==> src/rtl/pipeline_hazard_ctrl.sv <==
// pipeline_hazard_ctrl: stall/flush control for the five-stage pipeline.
// Load-use, taken-branch and multi-cycle data-memory handshake sequencing. Rev 1.0
`default_nettype none

module pipeline_hazard_ctrl #(
  parameter int TIMEOUT = 255,
  parameter int CNT_W   = 16
) (
  input  logic             clk_i,
  input  logic             rst_i,
  input  logic [4:0]       id_rs_addr_i,
  input  logic [4:0]       id_rt_addr_i,
  input  logic             id_uses_rt_i,
  input  logic             ex_mem_read_i,
  input  logic [4:0]       ex_rt_addr_i,
  input  logic             id_branch_taken_i,
  input  logic             mem_req_i,
  input  logic             mem_ack_i,
  output logic             mem_start_o,
  output logic             pc_write_o,
  output logic             ifid_stall_o,
  output logic             ifid_flush_o,
  output logic             idex_stall_o,
  output logic             idex_flush_o,
  output logic             exmem_stall_o,
  output logic             memwb_bubble_o,
  output logic [CNT_W-1:0] stall_cnt_o,
  output logic [CNT_W-1:0] flush_cnt_o,
  output logic             mem_err_o
);

  localparam int TW = $clog2(TIMEOUT + 1);

  typedef enum logic [0:0] {
    RUN      = 1'b0,
    MEM_WAIT = 1'b1
  } state_t;

  state_t          state, state_nxt;
  logic            mem_stall;
  logic            load_use;
  logic [TW-1:0]   tmo_cnt;

  assign load_use = ex_mem_read_i && (ex_rt_addr_i != 5'd0) &&
                    ((ex_rt_addr_i == id_rs_addr_i) ||
                     (id_uses_rt_i && (ex_rt_addr_i == id_rt_addr_i)));

  always_ff @(posedge clk_i or negedge rst_i) begin
    if (!rst_i) state <= RUN;
    else        state <= state_nxt;
  end

  // Outputs are forced idle while reset is held, even if mem_req_i is high.
  always_comb begin
    state_nxt      = state;
    mem_stall      = 1'b0;
    mem_start_o    = 1'b0;
    pc_write_o     = 1'b1;
    ifid_stall_o   = 1'b0;
    ifid_flush_o   = 1'b0;
    idex_stall_o   = 1'b0;
    idex_flush_o   = 1'b0;
    exmem_stall_o  = 1'b0;
    memwb_bubble_o = 1'b0;
    if (rst_i) begin
      case (state)
        RUN: begin
          if (mem_req_i) begin
            mem_start_o = 1'b1;
            mem_stall   = 1'b1;
            state_nxt   = MEM_WAIT;
          end
        end
        MEM_WAIT: begin
          if (mem_ack_i) state_nxt = RUN;
          else           mem_stall = 1'b1;
        end
        default: state_nxt = RUN;
      endcase

      if (mem_stall) begin
        pc_write_o     = 1'b0;
        ifid_stall_o   = 1'b1;
        idex_stall_o   = 1'b1;
        exmem_stall_o  = 1'b1;
        memwb_bubble_o = 1'b1;
      end else if (load_use) begin
        pc_write_o   = 1'b0;
        ifid_stall_o = 1'b1;
        idex_flush_o = 1'b1;
      end else if (id_branch_taken_i) begin
        ifid_flush_o = 1'b1;
      end
    end
  end

  always_ff @(posedge clk_i or negedge rst_i) begin
    if (!rst_i) begin
      stall_cnt_o <= '0;
      flush_cnt_o <= '0;
    end else begin
      if (!pc_write_o && (stall_cnt_o != {CNT_W{1'b1}}))
        stall_cnt_o <= stall_cnt_o + CNT_W'(1);
      if (ifid_flush_o && (flush_cnt_o != {CNT_W{1'b1}}))
        flush_cnt_o <= flush_cnt_o + CNT_W'(1);
    end
  end

  // The wait continues past the timeout; the error flag only records it.
  always_ff @(posedge clk_i or negedge rst_i) begin
    if (!rst_i) begin
      tmo_cnt   <= '0;
      mem_err_o <= 1'b0;
    end else if (state == RUN) begin
      if (mem_req_i) tmo_cnt <= '0;
    end else begin
      if (tmo_cnt != TW'(TIMEOUT)) tmo_cnt <= tmo_cnt + TW'(1);
      if (tmo_cnt == TW'(TIMEOUT - 1)) mem_err_o <= 1'b1;
    end
  end

endmodule

`default_nettype wire

==> config.mk <==
export PLATFORM = asap7
export DESIGN_NAME = pipeline_hazard_ctrl
export DESIGN_NICKNAME = d
export VERILOG_FILES = /design/src/rtl/pipeline_hazard_ctrl.sv
export SDC_FILE = /design/constraint.sdc
export NUM_CORES = 1
export LEC_CHECK = 0
export BUFFER_PORTS_ARGS = -buffer_cell BUFx2_ASAP7_75t_R
export CORE_ASPECT_RATIO = 0.7
export CORE_MARGIN = 0.5
export CORE_UTILIZATION = 40
export CORNER = TC
export DETAILED_ROUTE_END_ITERATION = 10
export PLACE_DENSITY = 0.75
export SYNTH_ARGS = -nofsm -noshare
export SYNTH_HDL_FRONTEND = slang
export SYNTH_SLANG_ARGS = --single-unit
==> constraint.sdc <==
# times in ps, capacitances in fF
create_clock -name clk_i -period 420 [get_ports clk_i]
set_clock_uncertainty 20 [all_clocks]
set_input_delay 21 -clock clk_i [delete_from_list [all_inputs] [get_ports clk_i]]
set_output_delay 21 -clock clk_i [all_outputs]
set_load 2 [all_outputs]
==> summary.md, run 1 <==
| Metric | Value |
|---|---|
| Outcome | `completed` |
| Placeable Area | `83.28 um2` |
| GR Util All Layers | `7.045%` |
| DPL Wire Length | `465.4 um` |
| Num ports | `63` |
| Vias in the first global route | `2303` |
| Reg2Reg Depth | `8` |
| Share of the synthesized area in the top cell type | `46.37%` |
| Worst endpoint required time | `439 ps` |
| Reg2reg end | `flush_cnt_o[1]$_DFFE_PN0P_` |
| Crit-path max FO | `12` |
| Wire length on M4 | `48 um` |
| WL M3 | `262 um` |
| #FFs+latches synth | `42` |
| CTS max path bufs | `2` |
| Largest net degree at the start of global routing | `47` |
| Crit path max-delay family | `simple AND/OR/NAND/NOR gates` |
| CTS Buf Count | `5` |
| CTS Sinks | `42` |
| Chip width | `12.07 um` |
| Hold/Removal Path Class | `in -> async` |
| Fin. Hold Viols | `0` |
| Static Leakage | `32.58 nW` |
| IR drop worst, VDD | `3.457 mV` |
| Nets@finish | `374` |
| Rows | `28` |
| Max Freq | `2476 MHz` |
| Clk Latency, worst-skew pair | `56 ps` |
| R2R Setup Slk | `16 ps` |
| Setup ws final | `16.05 ps` |
| Buffers and inverters on the worst path | `1` |
| Post_cts resized | `0` |
| Max-Cap Viols | `0` |
| Tcrit/Tclk final | `96.18%` |
| Die area | `105.7 um2` |
| Routed WL per cell | `1.446 um` |
| # diodes | `0` |
| DR vias | `2429` |
| Area growth syn-to-layout | `27.69%` |
| Via/cell ratio | `5.953` |
| First-pass GRT wire length | `977 um` |
| Finished Cell Area | `43.84 um2` |
| Max incr delay on CP | `82 ps` |
| Slew of the pin with the lowest slew margin | `134.3 ps` |
| Wirelength, routed | `590 um` |
| Leading area contributor after synthesis | `DFFASRHQNx1` |
| CP most frequent cell | `OR4x1` |
| # H-tree levels | `2` |
| Unrepaired setup endpoints after global routing | `false` |
| Slew margin rel. | `58.04%` |
| Area contributors post-synth | `DFFASRHQNx1, XNOR2x2, INVx1, OR4x1, AND2x2` |
| Starting Density | `41.23%` |
| DR DRC count | `0` |
| Final ANT Viol Nets | `0` |
| CP endpoint kind | `flip-flop` |
| Die height | `8.751 um` |
| Root Driver | `BUFx4` |
| Register area share after synthesis | `46.37%` |
| Pre-CTS WS | `15.57 ps` |
| Worst-path cell chain | `OR4x1 -> OR4x1 -> OR3x1 -> OR5x1 -> NAND2x1 -> BUFx3 -> OR3x2 -> AND2x2` |
| CP startpoint kind | `flip-flop` |
| Worst R2R Start | `flush_cnt_o[4]$_DFFE_PN0P_` |
| Synth warn | `1` |
| Hold slack final | `1.035 ps` |
| CTS tree | `done` |
| CTS Hold Bufs | `5` |
| Tmin final | `404.0 ps` |
| Grt total ovfl | `0` |
| Crit path launch | `flush_cnt_o[4]$_DFFE_PN0P_` |
| CP arrival | `423 ps` |
| Netlist Area Pre-Place | `34.34 um2` |
| Final Util | `52.64%` |
| Kind of critical path | `reg -> reg` |
| PD cells | `9414 nW/um2` |
| Finish-stage setup viols | `0` |
| Wire length on M2 | `250 um` |
| TritonRoute pass-1 iters | `4` |
| Post-CTS Setup Inserts | `0` |
| Gpl congestion | `0.5451` |
| Gate Count Post-Synth | `234` |
| Reg clk slew, reported paths | `25 ps` |
| Ratio of cells with drive above 1 in the final layout | `38.92%` |
| Max-slew violation count | `0` |
| Setup TNS | `0 ps` |
| PortBufs | `62` |
| First DRT Iteration DRCs | `44` |
| Placed cell area | `42.56 um2` |
| Uppermost layer routed | `M5` |
| Slowest library cell on the worst path | `DFFASRHQNx1` |
| Netlist cell types | `28` |
| Syn avg cell area | `0.1467 um2` |
[synth_stat cells]
cell type / instances
AND4x1: 3
NOR2x1: 9
AOI21x1: 4
OR3x2: 4
BUFx2: 5
OA21x2: 3
AOI22x1: 1
XOR2x2: 2
XNOR2x1: 4
OR2x2: 2
OR5x1: 1
OAI21x1: 10
OR4x1: 15
NAND3x1: 1
OR3x1: 10
DFFASRHQNx1: 42
XNOR2x2: 26
OA211x2: 1
AO32x1: 2
OAI22x1: 1
AND3x1: 13
TIEHIx1: 1
BUFx6f: 1
AND2x2: 16
NAND2x1: 8
AO21x1: 5
INVx1: 43
AOI211x1: 1
[through the flow]
stage | std cells | power, mW
finish | 408 | 0.4127
floorplan | 275 | 0.2849
global route | 408 | 0.4276
detailed placement | 396 | 0.3381
CTS | 408 | 0.4151
global placement | 396 | 0.3353
[cell type report]
cell class,count,area (um2)
multi-input cells,142,15.98
tie cells,42,1.837
fillers,415,39.44
repair buffers,76,5.672
clock buffers,7,0.9185
inverters,43,1.881
well taps,56,1.633
flip-flops and latches,42,15.92
[cells by family after synthesis]
group | count (synthesis) | synth area share [%]
AND/OR/NAND/NOR | 82 | 22.12
buffers and inverters | 49 | 6.964
flip-flops | 42 | 46.37
XOR/XNOR | 32 | 15.12
AO/OA/AOI/OAI | 28 | 9.299
other | 1 | 0.1274
[layer usage]
metal | vias up | track usage (%)
M7 | - | 0
M6 | 0 | 0
M5 | 0 | 3.069
M4 | 49 | 2.355
M3 | 133 | 12.32
M2 | 1305 | 17.16
M1 | 942 | -
[worst max path at each step]
stage                                  to  slack [ps]  depth (start not counted)
4_1_cts        flush_cnt_o[1]$_DFFE_PN0P_          18                          8
5_1_grt        flush_cnt_o[1]$_DFFE_PN0P_           4                          8
3_3_place_gp   flush_cnt_o[5]$_DFFE_PN0P_          20                          8
2_1_floorplan  flush_cnt_o[5]$_DFFE_PN0P_           7                          8
3_5_place_dp   flush_cnt_o[5]$_DFFE_PN0P_          16                          8
6_report       flush_cnt_o[1]$_DFFE_PN0P_          16                          8
[registers in the layout, indices dropped and copies added, names as in the netlist]
signal and cells:
flush_cnt_o 16, mem_err_o 1, stall_cnt_o 16, state 1, tmo_cnt 8
[tightest hold or removal path, stage by stage]
cell and delay, ps:
BUFx2 13, BUFx2 21, BUFx3 61
[report_power, final]
| part | switching (mW) | internal (mW) | leakage [nW] |
|---|---|---|---|
| sequential | 0.0285 | 0.139 | 7.28 |
| clock | 0.0366 | 0.0415 | 1.21 |
| combinational | 0.0811 | 0.0861 | 24.1 |
| total | 0.146 | 0.267 | 32.6 |
[cells in the final DEF (no fill, tap or decap)]
master       count
OR3x1           10
AOI22x1          1
AND4x1           3
OR2x2            2
OR3x2            4
AOI21x1          4
BUFx4            5
XOR2x2           2
AND3x1          13
TIEHIx1         42
AND2x2          16
BUFx3            9
OR5x1            1
OA211x2          1
AOI211x1         1
OA21x2           3
NOR2x1           9
AO32x1           2
INVx1           43
AO21x1           5
NAND2x1          8
BUFx2           67
XNOR2x2         26
BUFx10           2
XNOR2x1          4
DFFASRHQNx1     42
OAI22x1          1
OAI21x1         10
NAND3x1          1
OR4x1           15
Note: power is estimated with default switching activity, not from simulation.
==> run 2, diff against run 1 <==
--- a/config.mk
+++ b/config.mk
@@ -11,6 +11,7 @@
 export CORE_UTILIZATION = 40
 export CORNER = TC
 export DETAILED_ROUTE_END_ITERATION = 10
+export GPL_TIMING_DRIVEN = 0
 export PLACE_DENSITY = 0.75
 export SYNTH_ARGS = -nofsm -noshare
 export SYNTH_HDL_FRONTEND = slang
==> summary.md, run 2 (same netlist as run 1, synthesis figures left out) <==
| Metric | Value |
|---|---|
| Outcome | `completed` |
| Fin. Hold Viols | `0` |
| First DRT Iteration DRCs | `67` |
| Non-filler cells in the finished layout | `414` |
| # diodes | `0` |
| Finished Cell Area | `44.31 um2` |
| Die height | `8.751 um` |
| Rows | `28` |
| Slew margin rel. | `41.42%` |
| Placed cells | `393` |
| Worst R2R Start | `flush_cnt_o[2]$_DFFE_PN0P_` |
| Hold slack final | `8.180 ps` |
| Max-Cap Viols | `0` |
| CTS Sinks | `42` |
| Die area | `105.7 um2` |
| Gpl congestion | `0.5458` |
| CP startpoint kind | `flip-flop` |
| PortBufs | `62` |
| Worst endpoint required time | `443 ps` |
| Most common cell after layout, fill and taps aside | `BUFx2` |
| Nets@finish | `379` |
| Placeable Area | `83.28 um2` |
| Routed WL per cell | `1.507 um` |
| Num ports | `63` |
| Crit-path max FO | `10` |
| Total power | `0.4144 mW` |
| Clk Latency, worst-skew pair | `58 ps` |
| Tmin final | `412.6 ps` |
| # H-tree levels | `2` |
| R2R Setup Slk | `7 ps` |
| CTS max path bufs | `2` |
| DPL Wire Length | `473.8 um` |
| Area growth syn-to-layout | `29.04%` |
| Final ANT Viol Nets | `0` |
| Largest net degree at the start of global routing | `43` |
| Tcrit/Tclk final | `98.24%` |
| Hold/Removal Path Class | `in -> reg` |
| Largest registers | `flush_cnt_o: 16 flops, stall_cnt_o: 16 flops, tmo_cnt: 8 flops` |
| Max-slew violation count | `0` |
| TritonRoute pass-1 iters | `3` |
| Ratio of cells with drive above 1 in the final layout | `40.50%` |
| Grt total ovfl | `0` |
| Root Driver | `BUFx4` |
| CP arrival | `436 ps` |
| Static Leakage | `33.29 nW` |
| CTS tree | `done` |
| Wirelength, routed | `624 um` |
| Finish-stage setup viols | `0` |
| Slew of the pin with the lowest slew margin | `187.5 ps` |
| Max Freq | `2424 MHz` |
| Unrepaired setup endpoints after global routing | `false` |
| Placed cell area | `42.28 um2` |
| Via/cell ratio | `6.143` |
| Starting Density | `41.23%` |
| CP endpoint kind | `flip-flop` |
| DR DRC count | `0` |
| DR vias | `2543` |
| Kind of critical path | `reg -> reg` |
| GR Util All Layers | `7.189%` |
| Crit path launch | `flush_cnt_o[2]$_DFFE_PN0P_` |
| Reg2Reg Depth | `8` |
| Reg clk slew, reported paths | `28 ps` |
| Chip width | `12.07 um` |
| First-pass GRT wire length | `988 um` |
| IR drop worst, VDD | `3.275 mV` |
| Reg2reg end | `flush_cnt_o[8]$_DFFE_PN0P_` |
| Worst Setup EP | `flush_cnt_o[8]$_DFFE_PN0P_` |
| Most frequent cells in the layout | `BUFx2, INVx1, DFFASRHQNx1, TIEHIx1, XNOR2x2` |
| Vias in the first global route | `2287` |
| CTS Buf Count | `5` |
| PD cells | `9353 nW/um2` |
run 2: changes by cell type in the layout (fill, tap and decap cells not counted), sizes merged:
cell	delta
INV	+2
BUF	+4
run 2: worst max-delay path, cell delays in order, from the launching register on:
cell         delay (ps)
DFFASRHQNx1          71
OR4x1                52
OR4x1                49
OR3x2                47
OR5x1                58
NAND2x2              24
BUFx6f               30
OR3x2                23
XNOR2x1              21
run 2: worst min-delay path by stage:
| stage | startpoint | to | slack (ps) | depth (start not counted) |
|---|---|---|---|---|
| 2_1_floorplan | rst_i | flush_cnt_o[0]$_DFFE_PN0P_ | -20 | 0 |
| 3_3_place_gp | mem_req_i | tmo_cnt[7]$_DFFE_PN0P_ | 21 | 2 |
| 3_5_place_dp | mem_req_i | tmo_cnt[7]$_DFFE_PN0P_ | 22 | 2 |
| 4_1_cts | mem_req_i | tmo_cnt[7]$_DFFE_PN0P_ | 6 | 5 |
| 5_1_grt | mem_req_i | tmo_cnt[7]$_DFFE_PN0P_ | 8 | 5 |
| 6_report | mem_req_i | tmo_cnt[7]$_DFFE_PN0P_ | 8 | 5 |
run 2: through the flow:
step                      TNS [ps]  setup WS (ps)  util [%]
after floorplan                  0          7.048         -
after global placement      -77.97         -14.15     50.77
after detailed placement    -109.2         -19.85     50.77
after CTS                        0         0.5026     52.66
after global routing             0         0.5133     53.20
final                            0          7.409     53.20
run 2: layout make-up:
cell class | instances | area, um2
Buffer | 6 | 0.5103
Clock buffer | 6 | 0.7144
Clock inverter | 2 | 0.1895
Fill cell | 433 | 38.97
Inverter | 43 | 1.881
Multi-Input combinational cell | 142 | 16.05
Sequential cell | 42 | 15.92
Tap cell | 56 | 1.633
Tie cell | 42 | 1.837
Timing Repair Buffer | 75 | 5.570
run 2: report_power, final:
part | switching [mW] | total [mW] | internal [mW]
Sequential | 0.0299 | 0.169 | 0.139
Clock | 0.0415 | 0.0757 | 0.0342
Combinational | 0.0814 | 0.170 | 0.0885
run 2: routing by layer:
layer	wire, um	track usage [%]
M2	249	17.08
M3	289	13.30
M4	53	2.019
M5	31	3.069
M6	0	0
M7	0	0
run 2: what timing repair did:
| action | CTS | global route |
|---|---|---|
| hold endpoints to repair | 49 | 0 |
| setup buffers | 2 | 5 |
| pin swaps | 0 | 2 |
| resized for setup | 1 | 1 |
| setup endpoints to repair | 8 | 8 |
| hold buffers | 6 | 0 |
| cloned | 0 | 0 |
==> run 3, diff against run 2 <==
--- a/config.mk
+++ b/config.mk
@@ -5,6 +5,7 @@
 export SDC_FILE = /design/constraint.sdc
 export NUM_CORES = 1
 export LEC_CHECK = 0
+export ABC_AREA = 1
 export BUFFER_PORTS_ARGS = -buffer_cell BUFx2_ASAP7_75t_R
 export CORE_ASPECT_RATIO = 0.7
 export CORE_MARGIN = 0.5
@@ -12,7 +13,7 @@
 export CORNER = TC
 export DETAILED_ROUTE_END_ITERATION = 10
 export GPL_TIMING_DRIVEN = 0
-export PLACE_DENSITY = 0.75
+export PLACE_DENSITY = 0.73
 export SYNTH_ARGS = -nofsm -noshare
 export SYNTH_HDL_FRONTEND = slang
 export SYNTH_SLANG_ARGS = --single-unit
==> summary.md, run 3 <==
| Metric | Value |
|---|---|
| Xor and xnor area share after synthesis | `9.360%` |
| Max Freq | `2625 MHz` |
| Placed cell area | `54.97 um2` |
| CTS Sinks | `42` |
| Crit path launch | `state$_DFFE_PN0P_` |
| Max-slew violation count | `0` |
| Largest registers | `flush_cnt_o: 16 flops, stall_cnt_o: 16 flops, tmo_cnt: 8 flops` |
| DR vias | `3052` |
| First-pass GRT wire length | `1.336 mm` |
| Most frequent cells in the layout | `BUFx2, INVx1, OAI21x1` |
| Failing checks | `negative hold slack` |
| Synth warn | `1` |
| Reg clk slew, reported paths | `26 ps` |
| Setup TNS | `0 ps` |
| Starting Density | `40.81%` |
| Unrepaired setup endpoints after global routing | `false` |
| Tcrit/Tclk final | `90.72%` |
| CTS max path bufs | `2` |
| Compound-Gate Fraction of Synth Area | `18.56%` |
| DPL Wire Length | `630.8 um` |
| Post_cts resized | `0` |
| Die height | `10.04 um` |
| CTS Buf Count | `5` |
| Adder-Cell Fraction of Synth Area | `0%` |
| Root Driver | `BUFx4` |
| IR drop worst, VDD | `1.560 mV` |
| Hold/Removal Path Class | `in -> async` |
| Static Leakage | `41.81 nW` |
| Non-filler cells in the finished layout | `518` |
| Post-CTS Setup Inserts | `0` |
| Gate Count Post-Synth | `338` |
| Ys async rst share | `100.0%` |
| # diodes | `0` |
| Post-synthesis simple-gate area fraction | `29.17%` |
| Ratio of cells with drive above 1 in the final layout | `32.08%` |
| Max-Cap Viols | `0` |
| DR DRC count | `0` |
| Wirelength, routed | `801 um` |
| Finish-stage setup viols | `0` |
| Worst endpoint required time | `379 ps` |
| Most numerous cell in the Yosys netlist | `INVx1` |
| Finished Cell Area | `56.16 um2` |
| Main combinational cell family by area after synthesis | `simple AND/OR/NAND/NOR gates` |
| Placeable Area | `114.5 um2` |
| Syn avg cell area | `0.1383 um2` |
| GR Util All Layers | `7.393%` |
| Num ports | `63` |
| Grt total ovfl | `0` |
| Pre-CTS WS | `65.77 ps` |
| Worst R2R Start | `stall_cnt_o[0]$_DFFE_PN0P_` |
| Netlist Area Pre-Place | `46.73 um2` |
| #FFs+latches synth | `42` |
| CP startpoint kind | `flip-flop` |
| Outcome | `complete, but fails checks` |
| Largest net degree at the start of global routing | `48` |
| Post-synth top flop | `DFFASRHQNx1` |
| Kind of critical path | `reg -> out` |
| Fill cells | `634` |
| Via/cell ratio | `5.892` |
| CTS tree | `done` |
| Placed cells | `507` |
| Slew margin rel. | `30.01%` |
| Total power | `0.3832 mW` |
| Clk Latency, worst-skew pair | `57 ps` |
| Slew of the pin with the lowest slew margin | `224.0 ps` |
| Die area | `139.8 um2` |
| Netlist cell types | `31` |
| CP arrival | `340 ps` |
| PortBufs | `62` |
| TritonRoute pass-1 iters | `2` |
| Crit-path max FO | `10` |
| Final Util | `49.05%` |
| First DRT Iteration DRCs | `59` |
| Area growth syn-to-layout | `20.19%` |
| Setup ws final | `38.97 ps` |
| Fin. Hold Viols | `7` |
| PD cells | `6823 nW/um2` |
| Rows | `33` |
| Final ANT Viol Nets | `0` |
| Register area share after synthesis | `34.07%` |
| Hold slack final | `-2.625 ps` |
| Area contributors post-synth | `DFFASRHQNx1, OAI21x1, NOR2x1, XOR2x2, NAND2x1` |
| Routed WL per cell | `1.546 um` |
| Commonest cells post-synth | `INVx1, OAI21x1, DFFASRHQNx1, NOR2x1, NAND2x1` |
| Nets@finish | `473` |
| Leading area contributor after synthesis | `DFFASRHQNx1` |
| Chip width | `13.92 um` |
| CP endpoint kind | `output pin` |
| Tmin final | `381.0 ps` |
| Share of the synthesized area in the top cell type | `34.07%` |
| # H-tree levels | `2` |
| Vias in the first global route | `2972` |
| Gpl congestion | `0.5252` |
| Most common cell after layout, fill and taps aside | `BUFx2` |
run 3: power by group:
group | total (mW) | internal, mW | switching [mW]
Sequential | 0.134 | 0.110 | 0.0248
Combinational | 0.167 | 0.0714 | 0.0955
Clock | 0.0819 | 0.0406 | 0.0412
run 3: worst max-delay path: stages, from the launching register on:
cell	delay [ps]
DFFASRHQNx1	63
BUFx6f	28
AND2x4	24
INVx1	11
OAI21x1	14
AND2x2	29
AOI21x1	47
BUFx6f	40
BUFx2	25
run 3: cells by family (layout without fill, tap and decap cells):
group	Yosys count	in the layout
flops	42	42
simple gates	120	120
buf+inv	73	146
xor+xnor	27	27
compound gates	75	75
other cells	1	42
run 3: worst paths after layout:
path / depth (start not counted) / end / slack (ps)
min in group clk_i: 5 / tmo_cnt[7]$_DFFE_PN0P_ / 2
max in group asynchronous: 2 / mem_err_o$_DFFE_PN0P_ / 334
setup reg to reg: 9 / stall_cnt_o[9]$_DFFE_PN0P_ / 74
setup / recovery: 8 / pc_write_o / 39
hold reg to reg: 1 / mem_err_o$_DFFE_PN0P_ / 37
hold / removal: 2 / stall_cnt_o[11]$_DFFE_PN0P_ / -3
run 3: cell type report:
cell class                      count  area [um2]  area share [%]
Buffer                             10       1.123           1.999
Inverter                           63       2.960           5.270
Timing Repair Buffer               65       4.739           8.437
Clock buffer                        7      0.8894           1.584
Multi-Input combinational cell    222       26.68           47.51
Tap cell                           66       1.925           3.427
Sequential cell                    42       15.92           28.35
Clock inverter                      1     0.08748          0.1558
Tie cell                           42       1.837           3.271
run 3: metal layers:
layer	vias up	wire length [um]	GRT usage, %
M5	0	23	1.937
M2	1665	343	17.37
M4	35	58	2.474
M3	124	377	14.32
M1	1228	-	-
M7	-	0	0
M6	0	0	0
run 3: repair_timing:
item	CTS	global route
setup endpoints to repair	0	0
endpoints found under the hold margin	44	0
hold buffers	3	0
